[src/rtl/mips_mem_pkg.sv]
// Shared types and constants for the Mini-MIPS load/store initiator.
// Holds the FSM state encoding, exception codes and the address-fault rule.
package mips_mem_pkg;

    localparam int DEPTH_DEF   = 256;
    localparam int TIMEOUT_DEF = 15;

    typedef enum logic [1:0] {
        S_IDLE  = 2'd0,
        S_CHECK = 2'd1,
        S_REQ   = 2'd2,
        S_RESP  = 2'd3
    } state_t;

    localparam logic [1:0] EXC_NONE     = 2'd0;
    localparam logic [1:0] EXC_MISALIGN = 2'd1;
    localparam logic [1:0] EXC_RANGE    = 2'd2;
    localparam logic [1:0] EXC_TIMEOUT  = 2'd3;

    // Misalignment outranks out-of-range so a bad low address never probes the range.
    function automatic logic [1:0] addr_fault(input logic [31:0] addr, input logic [31:0] depth);
        if (addr[1:0] != 2'b00) return EXC_MISALIGN;
        if ({2'b00, addr[31:2]} >= depth) return EXC_RANGE;
        return EXC_NONE;
    endfunction

endpackage

[src/rtl/mem_access_initiator_if.sv]
// Op, memory and writeback bundle between execute, the initiator and data memory.
// master = the initiator; slave = execute/memory/writeback side.
interface mem_access_initiator_if #(parameter int IDX_W = 8);

    logic             op_valid;
    logic             op_ready;
    logic             op_store;
    logic             op_fp;
    logic [4:0]       op_reg;
    logic [31:0]      op_addr;
    logic [31:0]      op_wdata;

    logic             mem_req;
    logic             mem_we;
    logic [IDX_W-1:0] mem_idx;
    logic [31:0]      mem_wdata;
    logic             mem_ack;
    logic [31:0]      mem_rdata;

    logic             wb_valid;
    logic             wb_fp;
    logic [4:0]       wb_reg;
    logic [31:0]      wb_data;
    logic             done;
    logic             exc_valid;
    logic [1:0]       exc_code;

    modport master (
        input  op_valid, op_store, op_fp, op_reg, op_addr, op_wdata, mem_ack, mem_rdata,
        output op_ready, mem_req, mem_we, mem_idx, mem_wdata,
               wb_valid, wb_fp, wb_reg, wb_data, done, exc_valid, exc_code
    );

    modport slave (
        output op_valid, op_store, op_fp, op_reg, op_addr, op_wdata, mem_ack, mem_rdata,
        input  op_ready, mem_req, mem_we, mem_idx, mem_wdata,
               wb_valid, wb_fp, wb_reg, wb_data, done, exc_valid, exc_code
    );

endinterface

[src/rtl/mem_access_initiator_timeout_ctr.sv]
// Request wait timer: cleared before a request, counts each waiting cycle,
// flags expiry on the cycle the count reaches TIMEOUT-1.
module mem_timeout_ctr #(
    parameter int TIMEOUT = 15
) (
    input  logic clk,
    input  logic rst_n,
    input  logic clr_i,
    input  logic en_i,
    output logic expire_o
);

    logic [7:0] cnt_q, cnt_d;

    always_comb begin
        cnt_d = cnt_q;
        if (clr_i)     cnt_d = 8'd0;
        else if (en_i) cnt_d = cnt_q + 8'd1;
    end

    always_ff @(posedge clk or negedge rst_n) begin
        if (!rst_n) cnt_q <= 8'd0;
        else        cnt_q <= cnt_d;
    end

    assign expire_o = en_i && (cnt_q == 8'(TIMEOUT - 1));

endmodule

[src/rtl/mem_access_initiator.sv]
// Single-outstanding load/store initiator: latches one op, checks the address,
// runs the memory req/ack handshake and retires with writeback or an exception.
module mem_access_initiator
    import mips_mem_pkg::*;
#(
    parameter int DEPTH   = DEPTH_DEF,
    parameter int IDX_W   = $clog2(DEPTH),
    parameter int TIMEOUT = TIMEOUT_DEF
) (
    input  logic                  clk,
    input  logic                  rst_n,
    mem_access_initiator_if.master bus
);

    state_t           state_q;
    logic             store_q, fp_q;
    logic [4:0]       reg_q;
    logic [31:0]      addr_q;

    logic             op_ready_q, mem_req_q, mem_we_q;
    logic [IDX_W-1:0] mem_idx_q;
    logic [31:0]      mem_wdata_q;
    logic             wb_valid_q, wb_fp_q, done_q, exc_valid_q;
    logic [4:0]       wb_reg_q;
    logic [31:0]      wb_data_q;
    logic [1:0]       exc_code_q;

    logic [1:0]       chk_code;
    logic             expire;

    assign chk_code = addr_fault(addr_q, 32'(DEPTH));

    mem_timeout_ctr #(.TIMEOUT(TIMEOUT)) u_tmr (
        .clk      (clk),
        .rst_n    (rst_n),
        .clr_i    (state_q == S_CHECK),
        .en_i     (state_q == S_REQ),
        .expire_o (expire)
    );

    always_ff @(posedge clk or negedge rst_n) begin
        if (!rst_n) begin
            state_q     <= S_IDLE;
            store_q     <= 1'b0;
            fp_q        <= 1'b0;
            reg_q       <= 5'd0;
            addr_q      <= 32'd0;
            op_ready_q  <= 1'b1;
            mem_req_q   <= 1'b0;
            mem_we_q    <= 1'b0;
            mem_idx_q   <= '0;
            mem_wdata_q <= 32'd0;
            wb_valid_q  <= 1'b0;
            wb_fp_q     <= 1'b0;
            wb_reg_q    <= 5'd0;
            wb_data_q   <= 32'd0;
            done_q      <= 1'b0;
            exc_valid_q <= 1'b0;
            exc_code_q  <= EXC_NONE;
        end else begin
            done_q      <= 1'b0;
            wb_valid_q  <= 1'b0;
            exc_valid_q <= 1'b0;
            case (state_q)
                S_IDLE: begin
                    if (bus.op_valid && op_ready_q) begin
                        store_q     <= bus.op_store;
                        fp_q        <= bus.op_fp;
                        reg_q       <= bus.op_reg;
                        addr_q      <= bus.op_addr;
                        mem_we_q    <= bus.op_store;
                        mem_idx_q   <= bus.op_addr[IDX_W+1:2];
                        mem_wdata_q <= bus.op_wdata;
                        op_ready_q  <= 1'b0;
                        state_q     <= S_CHECK;
                    end
                end
                S_CHECK: begin
                    if (chk_code != EXC_NONE) begin
                        done_q      <= 1'b1;
                        exc_valid_q <= 1'b1;
                        exc_code_q  <= chk_code;
                        wb_fp_q     <= fp_q;
                        wb_reg_q    <= reg_q;
                        state_q     <= S_RESP;
                    end else begin
                        mem_req_q   <= 1'b1;
                        state_q     <= S_REQ;
                    end
                end
                S_REQ: begin
                    // Ack is tested first so an ack on the expiry cycle still succeeds.
                    if (bus.mem_ack) begin
                        mem_req_q   <= 1'b0;
                        done_q      <= 1'b1;
                        exc_code_q  <= EXC_NONE;
                        wb_fp_q     <= fp_q;
                        wb_reg_q    <= reg_q;
                        if (!store_q) begin
                            wb_valid_q <= 1'b1;
                            wb_data_q  <= bus.mem_rdata;
                        end
                        state_q     <= S_RESP;
                    end else if (expire) begin
                        mem_req_q   <= 1'b0;
                        done_q      <= 1'b1;
                        exc_valid_q <= 1'b1;
                        exc_code_q  <= EXC_TIMEOUT;
                        wb_fp_q     <= fp_q;
                        wb_reg_q    <= reg_q;
                        state_q     <= S_RESP;
                    end
                end
                S_RESP: begin
                    op_ready_q <= 1'b1;
                    state_q    <= S_IDLE;
                end
                default: begin
                    op_ready_q <= 1'b1;
                    mem_req_q  <= 1'b0;
                    state_q    <= S_IDLE;
                end
            endcase
        end
    end

    assign bus.op_ready  = op_ready_q;
    assign bus.mem_req   = mem_req_q;
    assign bus.mem_we    = mem_we_q;
    assign bus.mem_idx   = mem_idx_q;
    assign bus.mem_wdata = mem_wdata_q;
    assign bus.wb_valid  = wb_valid_q;
    assign bus.wb_fp     = wb_fp_q;
    assign bus.wb_reg    = wb_reg_q;
    assign bus.wb_data   = wb_data_q;
    assign bus.done      = done_q;
    assign bus.exc_valid = exc_valid_q;
    assign bus.exc_code  = exc_code_q;

endmodule

[src/flat_wrapper.sv]
// flat-port wrapper written by rule: the top's interface ports become plain ports
module mem_access_initiator_flat import mips_mem_pkg::*;
#(
    parameter int DEPTH   = DEPTH_DEF,
    parameter int IDX_W   = $clog2(DEPTH),
    parameter int TIMEOUT = TIMEOUT_DEF
)
  (clk, rst_n, bus_op_valid, bus_op_store, bus_op_fp, bus_op_reg, bus_op_addr, bus_op_wdata, bus_mem_ack, bus_mem_rdata, bus_op_ready, bus_mem_req, bus_mem_we, bus_mem_idx, bus_mem_wdata, bus_wb_valid, bus_wb_fp, bus_wb_reg, bus_wb_data, bus_done, bus_exc_valid, bus_exc_code);
  mem_access_initiator_if #(.IDX_W(IDX_W)) bus_i ();
  input  logic clk;
  input  logic rst_n;
  input wire logic [$bits(bus_i.op_valid)-1:0] bus_op_valid;
  input wire logic [$bits(bus_i.op_store)-1:0] bus_op_store;
  input wire logic [$bits(bus_i.op_fp)-1:0] bus_op_fp;
  input wire logic [$bits(bus_i.op_reg)-1:0] bus_op_reg;
  input wire logic [$bits(bus_i.op_addr)-1:0] bus_op_addr;
  input wire logic [$bits(bus_i.op_wdata)-1:0] bus_op_wdata;
  input wire logic [$bits(bus_i.mem_ack)-1:0] bus_mem_ack;
  input wire logic [$bits(bus_i.mem_rdata)-1:0] bus_mem_rdata;
  output wire logic [$bits(bus_i.op_ready)-1:0] bus_op_ready;
  output wire logic [$bits(bus_i.mem_req)-1:0] bus_mem_req;
  output wire logic [$bits(bus_i.mem_we)-1:0] bus_mem_we;
  output wire logic [$bits(bus_i.mem_idx)-1:0] bus_mem_idx;
  output wire logic [$bits(bus_i.mem_wdata)-1:0] bus_mem_wdata;
  output wire logic [$bits(bus_i.wb_valid)-1:0] bus_wb_valid;
  output wire logic [$bits(bus_i.wb_fp)-1:0] bus_wb_fp;
  output wire logic [$bits(bus_i.wb_reg)-1:0] bus_wb_reg;
  output wire logic [$bits(bus_i.wb_data)-1:0] bus_wb_data;
  output wire logic [$bits(bus_i.done)-1:0] bus_done;
  output wire logic [$bits(bus_i.exc_valid)-1:0] bus_exc_valid;
  output wire logic [$bits(bus_i.exc_code)-1:0] bus_exc_code;
  assign bus_i.op_valid = bus_op_valid;
  assign bus_i.op_store = bus_op_store;
  assign bus_i.op_fp = bus_op_fp;
  assign bus_i.op_reg = bus_op_reg;
  assign bus_i.op_addr = bus_op_addr;
  assign bus_i.op_wdata = bus_op_wdata;
  assign bus_i.mem_ack = bus_mem_ack;
  assign bus_i.mem_rdata = bus_mem_rdata;
  assign bus_op_ready = bus_i.op_ready;
  assign bus_mem_req = bus_i.mem_req;
  assign bus_mem_we = bus_i.mem_we;
  assign bus_mem_idx = bus_i.mem_idx;
  assign bus_mem_wdata = bus_i.mem_wdata;
  assign bus_wb_valid = bus_i.wb_valid;
  assign bus_wb_fp = bus_i.wb_fp;
  assign bus_wb_reg = bus_i.wb_reg;
  assign bus_wb_data = bus_i.wb_data;
  assign bus_done = bus_i.done;
  assign bus_exc_valid = bus_i.exc_valid;
  assign bus_exc_code = bus_i.exc_code;
  mem_access_initiator #(.DEPTH(DEPTH), .IDX_W(IDX_W), .TIMEOUT(TIMEOUT)) u_core (.clk(clk), .rst_n(rst_n), .bus(bus_i));
endmodule
[config.mk]
export PLATFORM = ihp-sg13g2
export DESIGN_NAME = mem_access_initiator_flat
export DESIGN_NICKNAME = d
export VERILOG_FILES = /design/src/rtl/mips_mem_pkg.sv /design/src/rtl/mem_access_initiator_if.sv /design/src/rtl/mem_access_initiator_timeout_ctr.sv /design/src/rtl/mem_access_initiator.sv /design/src/flat_wrapper.sv
export SDC_FILE = /design/constraint.sdc
export NUM_CORES = 1
export LEC_CHECK = 0
export BUFFER_PORTS_ARGS = -buffer_cell sg13g2_buf_2
export CAP_MARGIN = 20
export CORE_ASPECT_RATIO = 0.9
export CORE_UTILIZATION = 30
export CTS_CLUSTER_DIAMETER = 100
export DETAILED_ROUTE_END_ITERATION = 12
export GPL_TIMING_DRIVEN = 1
export PLACE_DENSITY = 0.6
export REMOVE_ABC_BUFFERS = 1
export SETUP_SLACK_MARGIN = 0.1
export SYNTH_ARGS = -nofsm -noshare
export SYNTH_HDL_FRONTEND = slang
export SYNTH_SLANG_ARGS = --single-unit
[constraint.sdc]
create_clock -name clk -period 1.6 [get_ports clk]
set_input_delay 0.08 -clock clk [delete_from_list [all_inputs] [get_ports clk]]
set_output_delay 0.08 -clock clk [all_outputs]
set_load 0.01 [all_outputs]
[ihp-sg13g2_excerpts/config.mk]
# Excerpt of ihp-sg13g2/config.mk
# A value set with ?= is a default, which the design's own settings replace.
export DONT_USE_CELLS += \
sg13g2_lgcp_1 \
sg13g2_sighold \
sg13g2_slgcp_1 \
sg13g2_dfrbp_2
export CORE_MARGIN ?= 17.5
export PLACE_DENSITY ?= 0.65
export MIN_ROUTING_LAYER    ?= Metal2
export MAX_ROUTING_LAYER    ?= Metal5
[ihp-sg13g2_excerpts/tech.lef]
# Excerpt of ihp-sg13g2/lef/sg13g2_tech.lef
LAYER Metal2
  TYPE ROUTING ;
  DIRECTION VERTICAL ;
  PITCH 0.48 ;
  WIDTH 0.20 ;
END Metal2
LAYER Metal3
  TYPE ROUTING ;
  DIRECTION HORIZONTAL ;
  PITCH 0.42 ;
  WIDTH 0.20 ;
END Metal3
LAYER Metal4
  TYPE ROUTING ;
  DIRECTION VERTICAL ;
  PITCH 0.48 ;
  WIDTH 0.20 ;
END Metal4
LAYER Metal5
  TYPE ROUTING ;
  DIRECTION HORIZONTAL ;
  PITCH 0.42 ;
  WIDTH 0.20 ;
END Metal5
# Excerpt of ihp-sg13g2/lef/sg13g2_stdcell.lef
SITE CoreSite
  CLASS CORE ;
  SIZE 0.48 BY 3.78 ;
END CoreSite
[ihp-sg13g2_excerpts/setRC.tcl]
# Excerpt of ihp-sg13g2/setRC.tcl
# Resistance in kohm and capacitance in pF, per um of wire. Final timing uses extracted values instead.
set_layer_rc -layer Metal2 -resistance 2.53519E-03 -capacitance 1.69121E-04
set_layer_rc -layer Metal3 -resistance 1.54329E-03 -capacitance 1.82832E-04
set_layer_rc -layer Metal4 -resistance 6.31424E-04 -capacitance 1.66454E-04
set_layer_rc -layer Metal5 -resistance 6.84051E-04 -capacitance 8.57431E-05
set_wire_rc -signal -resistance 2.07259E-03 -capacitance 1.73072E-04
set_wire_rc -clock -resistance 2.48603E-03 -capacitance 1.44812E-04
[ihp-sg13g2_excerpts/cells.lib]
/* Parts of the Liberty data used for synthesis and timing (excerpt, values as in the source).
   Cells: for some kinds of gate, the type with the most total area after synthesis (run 1). Some
   cells of the worst setup path after layout (run 1) are included. Some of that path's arcs have
   their delay table, in full. Of an arc's conditions, only those that set its delay on the path are
   kept. The other tables are samples, cut to their first index points. Other cells, attributes and
   tables are omitted. */
/* ihp-sg13g2/lib/sg13g2_stdcell_typ_1p20V_25C.lib */
library (sg13g2_stdcell_typ_1p20V_25C) {
  delay_model : table_lookup;
  capacitive_load_unit (1,pf);
  leakage_power_unit : "1pW";
  time_unit : "1ns";
  voltage_unit : "1V";
  input_threshold_pct_fall : 50;
  input_threshold_pct_rise : 50;
  nom_temperature : 25;
  nom_voltage : 1.2;
  output_threshold_pct_fall : 50;
  output_threshold_pct_rise : 50;
  slew_lower_threshold_pct_fall : 20;
  slew_lower_threshold_pct_rise : 20;
  slew_upper_threshold_pct_fall : 80;
  slew_upper_threshold_pct_rise : 80;
  operating_conditions (sg13g2_stdcell_typ_1p20V_25C) {
    process : 1;
    temperature : 25;
    voltage : 1.2;
  }
  lu_table_template (TIMING_DELAY_7x7ds1) {
    variable_1 : input_net_transition;
    variable_2 : total_output_net_capacitance;
  }
  power_lut_template (passive_POWER_7x1ds1) {
    variable_1 : input_transition_time;
  }
  cell (sg13g2_buf_1) {
    area : 7.2576;
    cell_leakage_power : 110.317;
    pin (X) {
      direction : "output";
      function : "A";
    }
    pin (A) {
      direction : "input";
      capacitance : 0.00226339;
    }
  }
  cell (sg13g2_dfrbpq_1) {
    area : 48.9888;
    cell_leakage_power : 510.516;
    pin (Q) {
      direction : "output";
      function : "IQ";
    }
    pin (CLK) {
      direction : "input";
      capacitance : 0.00276968;
      internal_power () {
        rise_power (passive_POWER_7x1ds1) {
          index_1 ("0.0186, 0.0966, 0.174");
          values ( \
            "0.0110468, 0.0106605, 0.0106869" \
          );
        }
      }
    }
    pin (D) {
      direction : "input";
      capacitance : 0.00141962;
    }
    pin (RESET_B) {
      direction : "input";
      capacitance : 0.00508666;
    }
    ff (IQ,IQN) {
      clear : "RESET_B'";
      clocked_on : "CLK";
      next_state : "D";
    }
  }
  cell (sg13g2_mux2_1) {
    area : 18.144;
    cell_leakage_power : 246.339;
    pin (X) {
      direction : "output";
      function : "(!S*A0)+(S*A1)";
      timing () {
        related_pin : "S";
        timing_sense : negative_unate;
        timing_type : combinational;
        when : "(A0 * !A1)";
        cell_fall (TIMING_DELAY_7x7ds1) {
          index_1 ("0.0186, 0.0966, 0.174, 0.3294, 0.6408, 1.263, 2.5074");
          index_2 ("0.001, 0.0234, 0.039, 0.0648, 0.108, 0.18, 0.3");
          values ( \
            "0.138607, 0.204684, 0.240811, 0.299048, 0.395457, 0.555442, 0.821987", \
            "0.171992, 0.237997, 0.274246, 0.332492, 0.428918, 0.58914, 0.855724", \
            "0.193266, 0.259153, 0.295551, 0.353757, 0.450214, 0.610351, 0.876965", \
            "0.223782, 0.289763, 0.326061, 0.384371, 0.480781, 0.640974, 0.90745", \
            "0.268417, 0.334422, 0.370815, 0.429111, 0.525507, 0.685743, 0.952196", \
            "0.330238, 0.396961, 0.433315, 0.491585, 0.588106, 0.748273, 1.01484", \
            "0.412935, 0.481315, 0.517845, 0.576458, 0.672935, 0.833431, 1.0999" \
          );
        }
      }
    }
    pin (A0) {
      direction : "input";
      capacitance : 0.00278055;
    }
    pin (A1) {
      direction : "input";
      capacitance : 0.00288461;
    }
    pin (S) {
      direction : "input";
      capacitance : 0.00505031;
    }
  }
  cell (sg13g2_nand2_1) {
    area : 7.2576;
    pin (Y) {
      direction : "output";
      function : "!(A*B)";
      timing () {
        related_pin : "A";
        timing_sense : negative_unate;
        timing_type : combinational;
        cell_fall (TIMING_DELAY_7x7ds1) {
          index_1 ("0.0186, 0.0966, 0.174, 0.3294, 0.6408, 1.263, 2.5074");
          index_2 ("0.001, 0.0234, 0.039, 0.0648, 0.108, 0.18, 0.3");
          values ( \
            "0.0301493, 0.124142, 0.187883, 0.29313, 0.469409, 0.762919, 1.25192", \
            "0.0529312, 0.165599, 0.230177, 0.335584, 0.511926, 0.805905, 1.2946", \
            "0.0657727, 0.201198, 0.27019, 0.377409, 0.55381, 0.84744, 1.33675", \
            "0.083334, 0.257155, 0.338092, 0.455491, 0.636576, 0.930417, 1.41947", \
            "0.108238, 0.339725, 0.442995, 0.58445, 0.789091, 1.09727, 1.58804", \
            "0.142924, 0.458353, 0.594399, 0.778627, 1.03151, 1.38982, 1.91688", \
            "0.191579, 0.617376, 0.80621, 1.05328, 1.38733, 1.84044, 2.47157" \
          );
        }
      }
    }
    pin (A) {
      direction : "input";
      capacitance : 0.00288593;
    }
    pin (B) {
      direction : "input";
      capacitance : 0.00297812;
    }
  }
  cell (sg13g2_o21ai_1) {
    area : 9.072;
    cell_leakage_power : 126.64;
    pin (Y) {
      direction : "output";
      function : "!((A1+A2)*B1)";
    }
    pin (A1) {
      direction : "input";
      capacitance : 0.00337155;
    }
    pin (A2) {
      direction : "input";
      capacitance : 0.0033406;
    }
    pin (B1) {
      direction : "input";
      capacitance : 0.00320963;
    }
  }
}
* Word-level counts from Yosys, hierarchy flattened *
Index checks and enable logic that the tools add are counted.

storage, ports and cells
  word-level logic and storage cells = 81
  register bits after elaboration = 134
  output and inout bits = 86

operators by class
  equal/unequal tests = 8
  $add $sub $neg = 1
  muxes and demuxes = 40
  order comparisons = 1
  reductions and logical operators = 13
  bitwise logic cells = 1

operators with widths
  operator                                                                               number
  30-bit by 9-bit greater-or-equal comparator with 1-bit output (second input constant)  1
  1-bit two-way mux                                                                      18
  2-bit two-way mux                                                                      9
  8-bit two-way mux                                                                      2
  5-bit two-way mux                                                                      3
  1-bit case mux with 2 select lines                                                     5
  5-bit case mux with 2 select lines                                                     1
  3-bit AND reduction                                                                    3
  8-bit by 1-bit adder with 8-bit output (second input constant)                         1
  8-bit by 4-bit == test with 1-bit output (second input constant)                       1
  2-bit case mux with 4 select lines                                                     1
  2-bit nonzero test                                                                     4
  2-bit AND reduction                                                                    3
  2-bit == test (second input constant)                                                  2
  2-bit by 1-bit != test with 1-bit output (second input constant)                       2
  2-bit case mux with 2 select lines                                                     1
  3-bit by 2-bit != test with 1-bit output (second input constant)                       1
  2-bit by 1-bit == test with 1-bit output (second input constant)                       1
  1-bit logical AND                                                                      2
  2-bit logical NOT                                                                      1
  2-bit != test (second input constant)                                                  1
  1-bit inverter                                                                         1

* Longest topological paths before layout *
Gate-level depths: netlist (run 1).

  depth after elaboration = 8
  depth in mapped cells = 7

* Cells and area by module *
From an unflattened synthesis (run 1), not the netlist that was laid out.

second synthesis, totals
  cells, all modules = 338
  area total of the unflattened synthesis = 9246.1 µm²

modules (own cells, without submodules)
  module                cells each  area an instance (µm²)  sequential area each (µm²)  instances
  mem_access_initiator  299         8538.5                  5780.7                      1
  mem_timeout_ctr       39          707.6                   391.9                       1

* Least setup slack after synthesis (run 1) *
No wires, ideal clock.

  kind = reg-to-reg
  start = register u_core.addr_q[27]
  end = register u_core.wb_fp_q (netlist: u_core.bus.wb_fp)
  arrival time = 0.957 ns
  clock period less this slack = 1.080 ns
  stages on the path, launching flop included = 6
  data required time = 1.477 ns
  path slack = 0.520 ns
  cell sequence = dfrbpq_1 -> nor4_2 -> nand4_1 -> o21ai_1 -> and2_2 -> mux2_2

between the ends
  word-level cells in the longest chain between the ends = 8
  elaborated cells between the ends (all ways) = 9
  those cells by class = order compare: 1; eq/ne: 1; mux: 5; reduce/logical: 2

RTL lines
  item                                                               RTL line                     RTL
  from (decl)                                                        mem_access_initiator.sv:18   logic [31:0] addr_q;
  from (signal assigned)                                             mem_access_initiator.sv:70   addr_q <= bus.op_addr;
  30-bit by 9-bit greater-or-equal comparator with 1-bit output (*)  mips_mem_pkg.sv:23           if ({2'b00, addr[31:2]} >= depth) return EXC_RANGE;
  1-bit two-way mux (2 in a row)                                     mips_mem_pkg.sv:23
  2-bit two-way mux (*)                                              mips_mem_pkg.sv:24           return EXC_NONE;
  2-bit two-way mux (*)                                              mips_mem_pkg.sv:23
  2-bit nonzero test (*)                                             mem_access_initiator.sv:79   if (chk_code != EXC_NONE) begin
  2-bit by 1-bit != test with 1-bit output (no line) (*)             --
  3-bit AND reduction (no line) (*)                                  --
  to (signal assigned)                                               mem_access_initiator.sv:83   wb_fp_q <= fp_q;
  to (signal assigned)                                               mem_access_initiator.sv:97   wb_fp_q <= fp_q;
  to (signal assigned)                                               mem_access_initiator.sv:109  wb_fp_q <= fp_q;
  to (decl)                                                          mem_access_initiator.sv:23   logic wb_valid_q, wb_fp_q, done_q, exc_valid_q;

Every way passes the cells marked *; elsewhere a longest branch is shown, timed or not. The select of a mux whose other input is x is not followed.
A chain may end at the register's enable or synchronous reset.

* Final worst setup path (run 1) *
  start = register u_core.state_q[1]
  end = register u_core.addr_q[26]

between the ends
  word-level cells in the longest chain between the ends = 2

RTL lines
  item                           RTL line                    RTL
  from (decl)                    mem_access_initiator.sv:15  state_t state_q;
  from (signal assigned)         mem_access_initiator.sv:43  state_q <= S_IDLE;
  from (signal assigned)         mem_access_initiator.sv:75  state_q <= S_CHECK;
  from (signal assigned)         mem_access_initiator.sv:85  state_q <= S_RESP;
  2-bit logical NOT              mem_access_initiator.sv:64  case (state_q)
  2-bit AND reduction (no line)  --

No other way between the ends.

* The excerpt's cells in the synthesized netlist (run 1) *
cells by type
  library cell                   number  area (µm²)
  dfrbpq_1                       126     6172.6
  mux2_1                         106     1923.3
  o21ai_1                        15      136.1
  buf_1                          14      101.6
  nand2_1                        9       65.3
  types not in the excerpt (25)  87      936.1
  total                          357     9334.9

* Cell delays on the worst setup path of the routed design (run 1) *
Extracted parasitics: loads include the wires, and delays are computed at the effective capacitance, not at the whole load.

start of the path
  kind = reg-to-reg
  clock arrival at the launching flip-flop = 0.3632 ns

arc by arc
  library cell  timing arc  transitions   wire delay to the input (ns)  slew at the input (ns)  load capacitance (pF)  arc delay (ns)  arrival at the output (ns)
  dfrbpq_1      CLK to Q    rise to fall  0.0000                        0.0231                  0.0130                 0.1858          0.5490
  inv_1         A to Y      fall to rise  0.0000                        0.0481                  0.0186                 0.0853          0.6343
  nand2_1       A to Y      rise to fall  0.0001                        0.0861                  0.0125                 0.1064          0.7408
  nor3_1        C to Y      fall to rise  0.0001                        0.0898                  0.0082                 0.1432          0.8842
  buf_1         A to X      rise to rise  0.0000                        0.1475                  0.0432                 0.2183          1.1025
  buf_1         A to X      rise to rise  0.0006                        0.1814                  0.0534                 0.2557          1.3587
  mux2_1        S to X      rise to fall  0.0004                        0.2221                  0.0047                 0.2136          1.5727

end of the path
  arrival time = 1.5728 ns
  data required time = 1.8437 ns
  path slack = 0.2710 ns

==> flow_metrics.py, run 1 <==
metrics = {
    "power_and_ir_drop": {
        "p_comb_share_pct": 22.1,
        "pwr_density_cell_nw_per_um2": 976,
        "p_total_mw": 14.1,
        "p_leak_nw": 1130,
        "p_switching_mw": 2.98,
        "internal-power_mw": 11.1,
        "power_frac_clock_pct": 29.2,
        "seqPwrFrac_pct": 48.7,
        "irDropWorstVdd_uv": 13200,
        "swShare_pct": 21.1,
    },
    "final_layout": {
        "nNetsFinal": 838,
        "diodes": 0,
        "n_fill_cell": 1625,
        "multi_input_area_um2": 2870,
        "drive_gt1_share_pct": 35.4,
        "stdcell_count": 731,
        "final_util_pct": 48.1,
        "seqCellArea_um2": 6170,
        "syn_to_final_growth_pct": 55.0,
        "final_cell_area_um2": 14500,
        "final_common_cell": "buf_2",
        "final_cell_mix": "197 x buf_2, 126 x dfrbpq_1, 106 x mux2_1",
    },
    "status": {
        "violations": "max-fanout violations",
        "status": "finished, violations left",
    },
    "logic_synthesis": {
        "synthCells": 357,
        "synth-seq-area-share_pct": 66.1,
        "netlist_area_um2": 9340,
        "yosysWarnings": 1,
        "synth_largest_area_cell": "dfrbpq_1",
        "yosysUniqueCellTypes": 30,
        "yosys_register_bits": 126,
        "synth_top_area_share_pct": 66.1,
        "avgSynthCellArea_um2": 26.1,
        "synth_area_leaders": "dfrbpq_1 66%, mux2_1 21%, o21ai_1 1.5%",
    },
    "global_routing": {
        "grt_pass1_wl_um": 33100,
        "grt_usage_pct": 6.51,
        "grt_max_degree": 17,
        "overflow": 0,
        "grt_pass1_vias": 4596,
        "grt_antenna_before_repair": 0,
    },
    "routing": {
        "drtAntennaViolNets": 0,
        "drc": 0,
        "wirelength_metal2_um": 10900,
        "wl_um": 21900,
        "vias_per_cell": 5.51,
        "routed-wl-metal3_um": 10700,
        "wire_per_inst_um": 29.9,
        "vias": 4030,
        "drt-initial-drc-count": 160,
        "first_pass_iters": 4,
        "wl_metal4_um": 360,
    },
    "floorplan": {
        "dieArea_um2": 44700,
        "coreArea_um2": 30100,
        "initial_core_util_pct": 31.0,
        "die_w_um": 221,
        "io_pins": 193,
        "n_tap_cell": 0,
        "die_height_um": 202,
        "rows": 43,
    },
    "placed_design": {
        "place_area_um2": 11200,
        "place.gp.congestion": 0.598,
        "io_buffers": 192,
        "dp_hpwl_um": 15900,
        "dp_cells": 575,
    },
    "sta": {
        "rsz0062_at_grt": "no",
        "hold_violations": 0,
        "worst_pin_slew_ps": 233,
        "min_period_ps": 1330,
        "relSlewSlack_pct": 90.7,
        "drv_fanout": 1,
        "setup-tns-final_ps": 0,
        "drv_slew": 0,
        "finalSetupViolCount": 0,
        "fin_skew_ps": 6.86,
        "period_share_pct": 83.1,
        "fmax_ghz": 0.752,
    },
    "setup_path": {
        "critPathKind": "flip-flop to flip-flop",
        "r2r_cells": 6,
        "crit_fanout": 8,
        "arrival_ps": 1570,
        "cp.required_ps": 1840,
        "cp-start-kind": "flip-flop",
        "end_kind": "flip-flop",
    },
    "clocking": {
        "cts_setup_buffers": 0,
        "root_buffer": "buf_8",
        "cts_tree": "built",
        "clk_path_buf_depth": 3,
        "hold_buffers": 105,
        "path_clk_slew_ps": 20,
        "htree_levels": 5,
        "cts-resized-gates": 0,
        "clock_sinks": 126,
        "numCtsBuffers": 49,
        "insertion_delay_ps": 370,
    },
    "hold_path": {
        "hp-class": "input port to asynchronous set/reset pin",
    },
    "job": {
        "maxCapViolations": 0,
    },
}
## path summary, 6_finish.rpt
| check | from | end | slack (ps) |
|---|---|---|---|
| min in group clk | bus_op_addr[7] | u_core.bus.mem_idx[5] | 260 |
| max reg2reg | u_core.state_q[1] | u_core.addr_q[26] | 270 |
| min | rst_n | u_core.bus.wb_reg[4] | 120 |
| min reg2reg | u_core.bus.mem_req | u_core.bus.mem_req | 310 |
| max in group asynchronous | rst_n | u_core.addr_q[0] | 970 |
| max | u_core.state_q[1] | u_core.addr_q[26] | 270 |
## power groups by stage
| stage | clock [mW] | sequential, mW | combinational [mW] |
|---|---|---|---|
| floorplan | 0 | 7.03 | 1.63 |
| global placement | 0 | 6.90 | 2.93 |
| detailed placement | 0 | 6.90 | 2.99 |
| CTS | 4.17 | 6.89 | 3.15 |
| global route | 4.35 | 7.01 | 3.39 |
| finish | 4.12 | 6.88 | 3.12 |
## critical path, stage by stage, from the launching register on
cell      delay, ps
dfrbpq_1        190
inv_1            90
nand2_1         110
nor3_1          140
buf_1           220
buf_1           260
mux2_1          210
## cell usage after synthesis
cell,instances
buf_1,14
nand3b_1,2
a21o_1,3
nand4_1,1
mux2_1,106
nor2b_1,5
nand3_1,5
and3_1,1
a21oi_1,9
and2_2,1
inv_4,1
a22oi_1,4
mux2_2,3
xor2_1,1
inv_1,7
nand2b_1,3
buf_2,8
nor4_2,4
buf_8,3
nor4_1,2
nor3_1,6
nor3_2,1
and2_1,1
o21ai_1,15
dfrbpq_1,126
nand2_1,9
a221oi_1,1
and4_1,2
or2_1,1
nor2_1,12
## through the flow
| step | setup WS (ps) | hold slack, ps |
|---|---|---|
| global route | 146 | 130 |
| finish | 271 | 115 |
| floorplan | -2990 | 162 |
| detailed placement | 279 | 270 |
| CTS | 269 | 116 |
| global placement | 307 | 269 |
## cell families (layout without fill, tap and decap cells)
kind of cell,after synthesis,after routing,share of synthesized area (%)
AOI/OAI and AO/OA,32,32,3.36
buffers and inverters,33,407,3.15
muxes,109,109,21.2
xor gates and xnor gates,1,1,0.155
DFF,126,126,66.1
and+or+nand+nor,56,56,5.97
## area by class of cell
| cell class | count | area share, % |
|---|---|---|
| clock buffer | 49 | 10.4 |
| clock inverter | 2 | 0.0752 |
| inverter | 8 | 0.339 |
| multi-input combinational | 198 | 19.8 |
| sequential | 126 | 42.7 |
| timing repair buffer | 348 | 26.7 |
## routing by layer
layer / track usage (%) / part of all wire [%] / up-vias
Metal5: 0 / 0 / -
Metal4: 0 / 1.6 / 0
Metal3: 11.5 / 49 / 46
Metal2: 14.8 / 50 / 1865
Metal1: - / - / 2119
No activity file was read; power rests on OpenSTA's default activity.
==> run 2, diff against run 1 <==
Settings changed: PLACE_DENSITY 0.6 to 0.62.
Clock period 1.6 ns to 1.15 ns, I/O delays scaled along.
==> flow_metrics.py, run 2 (synthesis results as in run 1) <==
metrics = {
    "global_routing": {
        "grt_pass1_vias": 4674,
        "grt_usage_pct": 6.65,
        "grt_pass1_wl_um": 34100,
        "overflow": 0,
        "grt_max_degree": 17,
        "grt_antenna_before_repair": 0,
    },
    "placed_design": {
        "dp_cells": 597,
        "place.gp.congestion": 0.575,
        "dp_hpwl_um": 16000,
        "place_area_um2": 11500,
        "io_buffers": 192,
        "post-place-ws_ps": -156,
    },
    "power_and_ir_drop": {
        "p_switching_mw": 4.26,
        "p_total_mw": 20.1,
        "p_comb_share_pct": 23.7,
        "swShare_pct": 21.2,
        "irDropWorstVdd_uv": 14200,
        "power_frac_clock_pct": 28.4,
        "internal-power_mw": 15.8,
        "seqPwrFrac_pct": 47.9,
        "pwr_density_cell_nw_per_um2": 1330,
        "p_leak_nw": 1110,
    },
    "status": {
        "violations": "max-fanout violations, negative setup slack",
        "status": "finished, violations left",
    },
    "clocking": {
        "root_buffer": "buf_8",
        "clk_path_buf_depth": 3,
        "htree_levels": 5,
        "cts_tree": "built",
        "numCtsBuffers": 49,
        "insertion_delay_ps": 360,
        "path_clk_slew_ps": 20,
        "clock_sinks": 126,
    },
    "final_layout": {
        "final_cell_area_um2": 15000,
        "diodes": 0,
        "stdcell_count": 766,
        "final_cell_mix": "210 x buf_2, 119 x dfrbpq_1, 106 x mux2_1, 106 x dlygate4sd3_1, 50 x buf_1",
        "n_fill_cell": 1555,
        "final_common_cell": "buf_2",
        "drive_gt1_share_pct": 39.3,
        "final_util_pct": 50.0,
        "syn_to_final_growth_pct": 61.1,
        "nNetsFinal": 873,
    },
    "sta": {
        "worst_pin_slew_ps": 231,
        "drv_slew": 0,
        "setup-tns-final_ps": -355,
        "fmax_ghz": 0.820,
        "finalSetupViolCount": 6,
        "min_period_ps": 1220,
        "hold_violations": 0,
        "fin_skew_ps": 3.59,
        "drv_fanout": 1,
        "fin_ws_ps": -69.0,
        "whs_ps": 247,
        "rsz0062_at_grt": "yes",
        "relSlewSlack_pct": 90.8,
        "period_share_pct": 106,
    },
    "floorplan": {
        "initial_core_util_pct": 31.0,
        "n_tap_cell": 0,
        "io_pins": 193,
        "die_height_um": 202,
        "die_w_um": 221,
        "rows": 43,
        "coreArea_um2": 30100,
        "dieArea_um2": 44700,
    },
    "setup_path": {
        "crit_fanout": 4,
        "max_stage_delay_ps": 210,
        "critPathKind": "flip-flop to flip-flop",
        "cp_cell_sequence": "nor4_2, nand4_1, o21ai_1, and2_2, mux2_2",
        "cp-start-kind": "flip-flop",
        "crit_slowest_cell": "nand4_1",
        "arrival_ps": 1460,
        "end_kind": "flip-flop",
        "cp.required_ps": 1390,
    },
    "hold_path": {
        "hp-class": "input port to flip-flop",
    },
    "routing": {
        "drt-initial-drc-count": 195,
        "vias": 4167,
        "wl_um": 22500,
        "drtAntennaViolNets": 0,
        "vias_per_cell": 5.44,
        "drc": 0,
        "wire_per_inst_um": 29.4,
        "first_pass_iters": 4,
    },
    "job": {
        "maxCapViolations": 0,
    },
}
-- run 2: cell types whose count changed in the layout (fill, tap and decap cells not counted), sizes merged --
cell         before  now
dlygate4sd3     105  106
buf             292  326
-- run 2: cell type report --
class | instances | area [um2] | share of cell area [%]
clock buffer | 49 | 1500 | 10.0
clock inverter | 2 | 10.9 | 0.0724
inverter | 8 | 50.8 | 0.338
multi-input combinational | 198 | 2900 | 19.3
sequential | 126 | 6190 | 41.1
timing repair buffer | 383 | 4390 | 29.2
-- run 2: worst paths after layout --
kind                            slack (ps)                        to  cells after the start          startpoint
min in group asynchronous              310  u_core.bus.mem_wdata[17]                      2               rst_n
worst max register to register         -70      u_core.bus.wb_reg[4]                      5   u_core.addr_q[31]
max in group asynchronous              380         u_core.addr_q[23]                      4               rst_n
worst min-delay path                   250  u_core.bus.mem_wdata[18]                      3    bus_op_wdata[18]
worst max-delay path                   -70      u_core.bus.wb_reg[4]                      5   u_core.addr_q[31]
worst min register to register         300        u_core.bus.mem_req                      2  u_core.bus.mem_req
-- run 2: critical path: cells and delay by family, from the launching register on --
| family | cells | cell delay [ps] |
|---|---|---|
| compound gates | 1 | 180 |
| flops | 1 | 180 |
| mux | 1 | 200 |
| simple gates | 3 | 540 |
-- run 2: what timing repair did --
| action | CTS | global route |
|---|---|---|
| endpoints found under the hold margin | 108 | 0 |
| setup buffers | 5 | 7 |
| setup endpoints to repair | 106 | 103 |
| resized for setup | 17 | 20 |
| hold buffers | 106 | 0 |
| pin swaps | 6 | 10 |
-- run 2: layer usage --
| layer | routed length, um | part of all wire, % | global-route usage, % | vias up |
|---|---|---|---|---|
| Metal1 | - | - | - | 2192 |
| Metal2 | 12200 | 54 | 15.9 | 1926 |
| Metal3 | 10100 | 45 | 11.1 | 47 |
| Metal4 | 200 | 0.89 | 0 | 2 |
| Metal5 | 2 | 0.0089 | 0 | - |
-- run 2: power by group through the flow --
stage	Combinational, mW	Clock, mW	Sequential, mW
after global placement	4.32	0	9.56
after floorplan	2.27	0	9.78
final	4.75	5.71	9.61
after global routing	5.16	6.00	9.77
after CTS	4.68	5.78	9.59
after detailed placement	4.38	0	9.60
==> run 3, diff against run 2 <==
Settings changed: RECOVER_POWER from default to 25.
==> flow_metrics.py, run 3 (synthesis results as in run 1) <==
metrics = {
    "setup_path": {
        "r2r_start": "u_core.addr_q[31]",
        "crit_fanout": 4,
        "end_kind": "flip-flop",
        "arrival_ps": 1460,
        "crit_buf_inv": 0,
        "cp-start-kind": "flip-flop",
        "critPathTopFamily": "simple AND/OR/NAND/NOR gates",
        "cp.required_ps": 1390,
        "cp_cell_sequence": "nor4_2, nand4_1, o21ai_1, and2_2, mux2_2",
        "cp.depth": 5,
        "max_stage_delay_ps": 210,
        "crit_slowest_cell": "nand4_1",
        "startpoint": "u_core.addr_q[31]",
        "r2r_cells": 5,
        "critPathKind": "flip-flop to flip-flop",
    },
    "routing": {
        "first_pass_iters": 4,
        "wire_per_inst_um": 29.4,
        "drc": 0,
        "drtAntennaViolNets": 0,
        "drt-initial-drc-count": 195,
        "wl_um": 22500,
        "vias_per_cell": 5.42,
        "vias": 4151,
    },
    "sta": {
        "finalSetupViolCount": 6,
        "worst_pin_slew_ps": 235,
        "rsz0062_at_grt": "yes",
        "min_period_ps": 1220,
        "period_share_pct": 106,
        "drv_slew": 0,
        "hold_violations": 0,
        "fmax_ghz": 0.820,
        "fin_ws_ps": -69.8,
        "fin_skew_ps": 3.43,
        "relSlewSlack_pct": 90.6,
        "drv_fanout": 1,
    },
    "placed_design": {
        "io_buffers": 192,
        "dp_hpwl_um": 16000,
        "post-place-ws_ps": -156,
        "place.gp.congestion": 0.575,
        "place_area_um2": 11500,
    },
    "global_routing": {
        "grt_max_degree": 17,
        "grt_usage_pct": 6.65,
        "grt_antenna_before_repair": 0,
        "grt_pass1_wl_um": 34100,
        "overflow": 0,
        "grt_pass1_vias": 4674,
    },
    "clocking": {
        "htree_levels": 5,
        "clk_path_buf_depth": 3,
        "insertion_delay_ps": 360,
        "path_clk_slew_ps": 20,
        "numCtsBuffers": 49,
        "cts_tree": "built",
        "root_buffer": "buf_8",
        "clock_sinks": 126,
    },
    "status": {
        "violations": "max-fanout violations, negative setup slack",
        "status": "finished, violations left",
    },
    "final_layout": {
        "syn_to_final_growth_pct": 60.3,
        "seqCellArea_um2": 6180,
        "drive_gt1_share_pct": 37.5,
        "final_common_cell": "buf_2",
        "nNetsFinal": 873,
        "n_fill_cell": 1566,
        "multi_input_area_um2": 2900,
        "final_cell_mix": "200 x buf_2, 120 x dfrbpq_1, 106 x mux2_1, 106 x dlygate4sd3_1, 63 x buf_1",
        "final_cell_area_um2": 15000,
        "diodes": 0,
    },
    "floorplan": {
        "die_height_um": 202,
        "die_w_um": 221,
        "dieArea_um2": 44700,
        "rows": 43,
        "initial_core_util_pct": 31.0,
        "n_tap_cell": 0,
        "coreArea_um2": 30100,
        "io_pins": 193,
    },
    "hold_path": {
        "hp-class": "input port to flip-flop",
        "hold_depth": 3,
        "worstHoldStart": "bus_op_wdata[18]",
    },
    "power_and_ir_drop": {
        "p_comb_share_pct": 23.5,
        "p_leak_nw": 1110,
        "p_switching_mw": 4.25,
        "pwr_density_cell_nw_per_um2": 1340,
        "irDropWorstVdd_uv": 14300,
        "p_total_mw": 20.0,
        "swShare_pct": 21.2,
        "internal-power_mw": 15.8,
        "power_frac_clock_pct": 28.5,
        "seqPwrFrac_pct": 48.0,
    },
    "job": {
        "maxCapViolations": 0,
    },
}
## run 3: changes by cell type in the layout (fill, tap and decap cells not counted)
cell      change
buf_1        +13
buf_2        -10
buf_8         -4
buf_4         +1
dfrbpq_1      +1
dfrbpq_2      -1
## run 3: area by class of cell
| class | instances | area share (%) |
|---|---|---|
| clock buffer | 49 | 10.1 |
| clock inverter | 2 | 0.0727 |
| inverter | 8 | 0.339 |
| multi-input combinational | 198 | 19.4 |
| sequential | 126 | 41.3 |
| timing repair buffer | 383 | 28.8 |
## run 3: worst paths after layout
path | to | slack, ps
setup / recovery | u_core.bus.wb_reg[4] | -70
hold / removal | u_core.bus.mem_wdata[18] | 250
setup reg to reg | u_core.bus.wb_reg[4] | -70
hold reg to reg | u_core.bus.mem_req | 300
max in group asynchronous | u_core.bus.wb_data[24] | 40
min in group asynchronous | u_core.bus.mem_wdata[17] | 370
## run 3: what timing repair did
action | 4_1_cts | 5_1_grt
resized for setup | 17 | 20
hold buffers | 106 | 0
cloned | 0 | 0
setup buffers | 5 | 7
pin swaps | 6 | 10
hold endpoints to repair | 108 | 0
setup endpoints to repair | 106 | 103
## run 3: through the flow
stage	TNS [ps]	hold slack (ps)	std cells	utilization, %
floorplan	-258650	139	332	-
global placement	-241	247	595	38.3
detailed placement	-2010	247	597	38.3
CTS	-357	221	759	49.5
global route	-3050	215	766	49.7
finish	-362	248	766	49.7
## run 3: worst register-to-register path: stages (launching register included)
cell	delay, ps
dfrbpq_2	180
nor4_2	140
nand4_1	210
o21ai_1	180
and2_2	190
mux2_2	200
## run 3: per-layer routing
layer / part of all wire, % / wire length, um / vias to the layer above / track usage [%]
Metal3: 45 / 10100 / 45 / 11.1
Metal1: - / - / 2192 / -
Metal5: 0.0089 / 2 / - / 0
Metal2: 54 / 12100 / 1912 / 15.9
Metal4: 0.92 / 206 / 2 / 0
## run 3: power by group through the flow
| stage | clock [mW] | combinational, mW | sequential [mW] |
|---|---|---|---|
| floorplan | 0 | 2.27 | 9.78 |
| global placement | 0 | 4.32 | 9.56 |
| detailed placement | 0 | 4.38 | 9.60 |
| CTS | 5.78 | 4.68 | 9.59 |
| global route | 6.00 | 5.13 | 9.77 |
| finish | 5.70 | 4.71 | 9.60 |
